**src/rtl/seq_karatsuba_pkg.sv**
```systemverilog
// Shared definitions for the sequential Karatsuba multiplier.
//   state_t     : FSM state encoding (IDLE, MUL_HH, MUL_LL, MUL_MID, COMBINE, DONE)
//   half_width  : derives the half operand width H from N
//   width_ok    : elaboration-time legality test for N (even, >= 4)
package seq_karatsuba_pkg;

    typedef enum logic [2:0] {
        IDLE    = 3'd0,
        MUL_HH  = 3'd1,
        MUL_LL  = 3'd2,
        MUL_MID = 3'd3,
        COMBINE = 3'd4,
        DONE    = 3'd5
    } state_t;

    function automatic int half_width(input int n);
        return n / 2;
    endfunction

    function automatic bit width_ok(input int n);
        return (n >= 4) && ((n % 2) == 0);
    endfunction

endpackage

```
**src/rtl/seq_karatsuba_mult_half.sv**
```systemverilog
// Combinational W x W -> 2W unsigned multiplier (karatsuba_half_mult).
// Power-of-two widths above 4 recurse one Karatsuba level into three
// W/2-bit instances of this same module; other widths (and the 4-bit leaf)
// use a plain shift-and-add array.
//   x, y : operands (W bits)
//   prod : x*y (2W bits)
module karatsuba_half_mult #(
    parameter int W = 8
) (
    input  logic [W-1:0]   x,
    input  logic [W-1:0]   y,
    output logic [2*W-1:0] prod
);

    localparam bit POW2 = ((W & (W - 1)) == 0);

    generate
        if (POW2 && (W > 4)) begin : g_kara
            localparam int HW = W / 2;

            logic [HW-1:0] xh, xl, yh, yl, dx, dy;
            logic [W-1:0]  hh, ll, mm;
            logic          neg;
            logic [2*W-1:0] mid;

            assign xh = x[W-1:HW];
            assign xl = x[HW-1:0];
            assign yh = y[W-1:HW];
            assign yl = y[HW-1:0];

            // (xl-xh)*(yh-yl) carried as magnitude plus sign
            assign dx  = (xl >= xh) ? (xl - xh) : (xh - xl);
            assign dy  = (yh >= yl) ? (yh - yl) : (yl - yh);
            assign neg = (xl < xh) ^ (yh < yl);

            karatsuba_half_mult #(.W(HW)) u_hh (.x(xh), .y(yh), .prod(hh));
            karatsuba_half_mult #(.W(HW)) u_ll (.x(xl), .y(yl), .prod(ll));
            karatsuba_half_mult #(.W(HW)) u_mm (.x(dx), .y(dy), .prod(mm));

            // Cross term is never negative, so modular 2W-bit arithmetic is exact
            assign mid = neg ? ({{W{1'b0}}, hh} + {{W{1'b0}}, ll} - {{W{1'b0}}, mm})
                             : ({{W{1'b0}}, hh} + {{W{1'b0}}, ll} + {{W{1'b0}}, mm});

            assign prod = {hh, ll} + (mid << HW);
        end else begin : g_array
            logic [2*W-1:0] acc;

            always_comb begin
                acc = '0;
                for (int i = 0; i < W; i++) begin
                    if (y[i]) begin
                        acc = acc + ({{W{1'b0}}, x} << i);
                    end
                end
            end

            assign prod = acc;
        end
    endgenerate

endmodule

```
**src/rtl/seq_karatsuba_mult.sv**
```systemverilog
// Sequential Karatsuba multiplier: one shared H-bit multiplier is reused for
// the high, low and middle partial products, then combined into a 2N-bit p.
//   clk, rst_n          : clock, asynchronous active-low reset
//   in_valid / in_ready : operand handshake (a, b captured when both high)
//   a, b                : N-bit operands
//   sgn                 : two's-complement mode, only with SEQ_KARATSUBA_SIGNED_EN
//   out_valid/out_ready : product handshake (p stable while out_valid && !out_ready)
//   p                   : 2N-bit product
//   busy                : high whenever the FSM is not IDLE
// Handshake rule: a transfer happens on a rising edge where valid and ready
// are both high; valid, once raised by this block, stays high with stable
// data until the transfer.
// Optional feature macro: SEQ_KARATSUBA_SIGNED_EN (signed operand support).
module seq_karatsuba_mult
    import seq_karatsuba_pkg::*;
#(
    parameter int N = 16
) (
    input  logic           clk,
    input  logic           rst_n,
    input  logic           in_valid,
    output logic           in_ready,
    input  logic [N-1:0]   a,
    input  logic [N-1:0]   b,
`ifdef SEQ_KARATSUBA_SIGNED_EN
    input  logic           sgn,
`endif
    output logic           out_valid,
    input  logic           out_ready,
    output logic [2*N-1:0] p,
    output logic           busy
);

    localparam int H = half_width(N);

    generate
        if (!width_ok(N)) begin : g_bad_width
            $error("seq_karatsuba_mult: N must be even and >= 4");
        end
    endgenerate

    state_t state, state_next;

    logic [N-1:0]   a_q, b_q;
    logic [N-1:0]   t2, t0, m;
    logic           neg;
    logic [2*N-1:0] p_q;

    logic [H-1:0]   hm_x, hm_y;
    logic [N-1:0]   hm_prod;
    logic [H-1:0]   dx, dy;
    logic [N:0]     t1;
    logic [2*N-1:0] prod_full;
    logic [N-1:0]   a_in, b_in;

`ifdef SEQ_KARATSUBA_SIGNED_EN
    logic sign_q;
    // Magnitudes; -2^(N-1) maps to 2^(N-1) which fits as an unsigned N-bit value
    assign a_in = (sgn && a[N-1]) ? (~a + 1'b1) : a;
    assign b_in = (sgn && b[N-1]) ? (~b + 1'b1) : b;
`else
    assign a_in = a;
    assign b_in = b;
`endif

    // ---------------- FSM ----------------
    always_ff @(posedge clk or negedge rst_n) begin
        if (!rst_n) begin
            state <= IDLE;
        end else begin
            state <= state_next;
        end
    end

    always_comb begin
        state_next = state;
        case (state)
            IDLE:    if (in_valid) state_next = MUL_HH;
            MUL_HH:  state_next = MUL_LL;
            MUL_LL:  state_next = MUL_MID;
            MUL_MID: state_next = COMBINE;
            COMBINE: state_next = DONE;
            DONE:    if (out_ready) state_next = IDLE;
            default: state_next = IDLE;
        endcase
    end

    assign in_ready  = (state == IDLE);
    assign out_valid = (state == DONE);
    assign busy      = (state != IDLE);
    assign p         = p_q;

    // ---------------- shared half multiplier ----------------
    assign dx = (a_q[H-1:0] >= a_q[N-1:H]) ? (a_q[H-1:0] - a_q[N-1:H])
                                           : (a_q[N-1:H] - a_q[H-1:0]);
    assign dy = (b_q[N-1:H] >= b_q[H-1:0]) ? (b_q[N-1:H] - b_q[H-1:0])
                                           : (b_q[H-1:0] - b_q[N-1:H]);

    always_comb begin
        hm_x = '0;
        hm_y = '0;
        case (state)
            MUL_HH:  begin hm_x = a_q[N-1:H]; hm_y = b_q[N-1:H]; end
            MUL_LL:  begin hm_x = a_q[H-1:0]; hm_y = b_q[H-1:0]; end
            MUL_MID: begin hm_x = dx;         hm_y = dy;         end
            default: begin hm_x = '0;         hm_y = '0;         end
        endcase
    end

    karatsuba_half_mult #(.W(H)) u_half_mult (
        .x    (hm_x),
        .y    (hm_y),
        .prod (hm_prod)
    );

    // ---------------- combine ----------------
    // t1 = al*bh + ah*bl; the subtract branch never underflows for real operands
    assign t1 = neg ? ({1'b0, t0} + {1'b0, t2} - {1'b0, m})
                    : ({1'b0, t0} + {1'b0, t2} + {1'b0, m});

    // t2<<N + t0 is just the concatenation, since t0 is exactly N bits
    assign prod_full = {t2, t0} + ({{(N-1){1'b0}}, t1} << H);

    // ---------------- datapath registers ----------------
    always_ff @(posedge clk or negedge rst_n) begin
        if (!rst_n) begin
            a_q    <= '0;
            b_q    <= '0;
            t2     <= '0;
            t0     <= '0;
            m      <= '0;
            neg    <= 1'b0;
            p_q    <= '0;
`ifdef SEQ_KARATSUBA_SIGNED_EN
            sign_q <= 1'b0;
`endif
        end else begin
            case (state)
                IDLE: begin
                    if (in_valid) begin
                        a_q    <= a_in;
                        b_q    <= b_in;
`ifdef SEQ_KARATSUBA_SIGNED_EN
                        sign_q <= sgn & (a[N-1] ^ b[N-1]);
`endif
                    end
                end
                MUL_HH:  t2 <= hm_prod;
                MUL_LL:  t0 <= hm_prod;
                MUL_MID: begin
                    m   <= hm_prod;
                    neg <= (a_q[H-1:0] < a_q[N-1:H]) ^ (b_q[N-1:H] < b_q[H-1:0]);
                end
                COMBINE: begin
`ifdef SEQ_KARATSUBA_SIGNED_EN
                    p_q <= sign_q ? (~prod_full + 1'b1) : prod_full;
`else
                    p_q <= prod_full;
`endif
                end
                default: ;
            endcase
        end
    end

endmodule
```
**config.mk**
```make
export PLATFORM = asap7
export DESIGN_NAME = seq_karatsuba_mult
export DESIGN_NICKNAME = d
export VERILOG_FILES = /design/src/rtl/seq_karatsuba_pkg.sv /design/src/rtl/seq_karatsuba_mult_half.sv /design/src/rtl/seq_karatsuba_mult.sv
export SDC_FILE = /design/constraint.sdc
export NUM_CORES = 1
export LEC_CHECK = 0
export BUFFER_PORTS_ARGS = -buffer_cell BUFx2_ASAP7_75t_R
export CORE_ASPECT_RATIO = 0.75
export CORE_MARGIN = 1.2
export CORE_UTILIZATION = 40
export CORNER = BC
export DETAILED_ROUTE_END_ITERATION = 12
export SYNTH_ARGS = -nofsm -noshare
export SYNTH_HDL_FRONTEND = slang
export SYNTH_HIERARCHICAL = 1
export SYNTH_MINIMUM_KEEP_SIZE = 0
export SYNTH_SLANG_ARGS = --single-unit
```
**constraint.sdc**
```tcl
# times in ps, capacitances in fF
create_clock -name clk -period 900 [get_ports clk]
set_clock_uncertainty 20 [all_clocks]
set_input_delay 45 -clock clk [delete_from_list [all_inputs] [get_ports clk]]
set_output_delay 45 -clock clk [all_outputs]
set_load 0.5 [all_outputs]
```
==> impl_metrics.env <==
export IMPL_status="finished with violations"
export IMPL_violations="setup timing"
export IMPL_syn_avg_cell_area_um2=0.124
export IMPL_synth_top_cells_by_area="DFFASRHQNx1 21%, AO21x1 8.3%, XNOR2x2 8.2%, AND2x2 5.3%, NOR2x1 4.3%"
export IMPL_synth_ff_type="DFFASRHQNx1"
export IMPL_tightest_slew_ps=243
export IMPL_place_congestion=0.626
export IMPL_hold_depth=5
export IMPL_num_antenna_cells=0
export IMPL_yosysWarnings=36
export IMPL_maxCapViolations=0
export IMPL_wl_m4_um=643
export IMPL_ys_types=56
export IMPL_slew_headroom=0.239
export IMPL_drtAntennaViolNets=0
export IMPL_syn2layout_area_growth_pct=20.5
export IMPL_row_count=73
export IMPL_crit_type="reg2reg"
export IMPL_drt_total_wl_mm=5.20
export IMPL_drive_gt1_frac=0.479
export IMPL_holdWs_ps=2.14
export IMPL_drt_iter0_drc=488
export IMPL_max_freq_mhz=1030
export IMPL_synth_top_area_frac=0.206
export IMPL_grt_overflow=0
export IMPL_rsz0062_at_grt="true"
export IMPL_via_per_inst=7.39
export IMPL_initial_core_util=0.408
export IMPL_timing_rr_start="b_q[1]"
export IMPL_highest_layer="M5"
export IMPL_holdCritStartpoint="b[11]"
export IMPL_instances_no_fill=2379
export IMPL_clkSinkCount=116
export IMPL_critPathLaunchType="flop"
export IMPL_placedCellCount=2224
export IMPL_grt_pass1_vias=15564
export IMPL_setup_tns_ps=-840
export IMPL_synth_cells=1729
export IMPL_critPathMaxFanout=4
export IMPL_num_nets_final=2246
export IMPL_grtUsageTotal=0.0945
export IMPL_dp_hpwl_mm=4.11
export IMPL_cp_arrival_ps=994
export IMPL_num_vias=17580
export IMPL_io_buffers=70
export IMPL_insertion_delay_ps=71
export IMPL_setup_slack_ps=-70.7
export IMPL_slowest_delay_ps=49
export IMPL_dieArea_um2=653
export IMPL_drc=0
export IMPL_period_needed_ps=971
export IMPL_cts_tree="built"
export IMPL_m3_length_mm=2.28
export IMPL_ys_ff_latch=116
export IMPL_wl_per_cell_um=2.19
export IMPL_setup_violations=18
export IMPL_cts_inserted_buffers=17
export IMPL_worst_r2r_cell_count=46
export IMPL_clk_path_buf_depth=2
export IMPL_r2r_slack_ps=-71
export IMPL_wl_m2_mm=2.20
export IMPL_io_pin_count=71
export IMPL_root_buffer="BUFx8"
export IMPL_cts_max_level=4
export IMPL_min_to="b_q[11]"
export IMPL_die_h_um=22.4
export IMPL_required_ps=923
export IMPL_fillers=2738
export IMPL_fin_util=0.491
export IMPL_finalHoldViolCount=0
export IMPL_cp_slowest_cell="DFFASRHQNx1"
export IMPL_rr_endpoint="t0[15]"
export IMPL_grt_pass1_wl_mm=8.02
export IMPL_async_flop_share=1.00
export IMPL_die_w_um=29.1
export IMPL_syn_area_um2=214
export IMPL_report_final_slew_viol_count=0
export IMPL_min_period_over_period=1.08
export IMPL_path_clk_slew_ps=12
export IMPL_multiInputGateArea_um2=152
export IMPL_cp_end_kind="flop"
export IMPL_synth_largest_area_cell="DFFASRHQNx1"
export IMPL_grt_max_degree=65
export IMPL_hp_class="in2reg"
export IMPL_first_pass_iters=4
export IMPL_seq_area_um2=44.0
export IMPL_coreArea_um2=525
export IMPL_ys_seq_area_frac=0.206
export IMPL_crit_top_cell="AO21x1"
[per-stage QoR]
step	setup slack [ps]	cell area (um2)
floorplan	-72.2	220
global placement	-55.3	240
detailed placement	-68.4	240
CTS	-57.5	257
global route	-94.0	258
finish	-70.7	258
[repair_timing]
action,in CTS,in global routing
hold buffers,103,5
gates cloned,0,0
hold endpoints to repair,74,5
endpoints found under the setup margin,19,21
pin swaps,23,15
gates resized for setup,10,2
setup buffers,8,8
[state kept, by name (all words and copies together) (netlist names)]
register	count
b_q	16
neg	1
m	16
t0	16
state	3
t2	16
a_q	16
p	32
[cell usage in the layout (no fill, tap or decap), drive strengths merged, types with 10 or more instances in the layout]
master and count:
OR3 34, MAJ 60, AO32 22, NAND3 11
AND3 69, FA 27, OR4 28, AO31 10
XOR2 56, DFFASRHQN 116, AND4 30, NAND2 92
TIEHI 116, BUF 443, AOI21 36, OA211 25
AO221 30, INV 192, AO21 204, OA222 11
OA21 72, OAI21 32, OA31 11, OR2 49
NOR2 105, AND2 130, XNOR2 117, AOI211 11
[worst max-delay path: cells and delay by family, from the launching register on]
kind                     cells  cell delay (ps)
flip-flops                   1               49
AO/OA/AOI/OAI               20              372
XOR/XNOR                     4               84
AND/OR/NAND/NOR             11              186
buffers and inverters        5               66
adder cells (fa/ha/maj)      6              157
[cell families (layout without fill, tap and decap cells)]
kind of cell,Yosys count,count (layout),synth area share
and+or+nand+nor,559,559,0.240
AOI/OAI and AO/OA,506,506,0.276
buffers and inverters,287,639,0.0850
xor gates and xnor gates,173,173,0.130
DFF,116,116,0.206
adders and majority gates,87,87,0.0626
other,1,116,0.000205
[how the worst max path moves through the flow]
| stage | startpoint | endpoint | slack, ps | depth (start not counted) |
|---|---|---|---|---|
| after floorplan | a_q[9] | t2[15] | -72 | 50 |
| after global placement | a_q[1] | t2[15] | -55 | 47 |
| after detailed placement | a_q[1] | t2[15] | -68 | 47 |
| after CTS | a_q[9] | t2[15] | -58 | 48 |
| after global routing | b_q[9] | t0[15] | -94 | 46 |
| final | b_q[1] | t0[15] | -71 | 46 |
[area by class of cell]
class / instances / area share
clock inverters: 14 / 0.00888
inverters: 182 / 0.0321
clock buffers: 18 / 0.0209
repair buffers: 425 / 0.136
flip-flops and latches: 116 / 0.171
multi-input cells: 1325 / 0.591
tie cells: 116 / 0.0197
well taps: 183 / 0.0207
[synth_stat cells (28+ instances only)]
cell         number
OA21x2           72
OR4x1            28
BUFx2            68
NAND2x1          91
AND4x1           30
OR2x2            49
AOI21x1          36
AO221x1          30
XOR2x2           55
MAJx2            60
DFFASRHQNx1     116
AO21x1          203
AND3x1           64
NOR2x1          105
OR3x1            30
INVx1           179
XNOR2x2         109
AND2x2          130
OAI21x1          32
[per-layer routing]
| layer | global-route usage | vias up |
|---|---|---|
| M7 | 0 | - |
| M6 | 0 | 0 |
| M5 | 0.0167 | 0 |
| M4 | 0.0338 | 84 |
| M3 | 0.169 | 1085 |
| M2 | 0.244 | 9700 |
| M1 | - | 6711 |
Power is left out: the tool's default activity adds up to more than one toggle a clock period on the data nets, which glitch-free logic cannot reach.
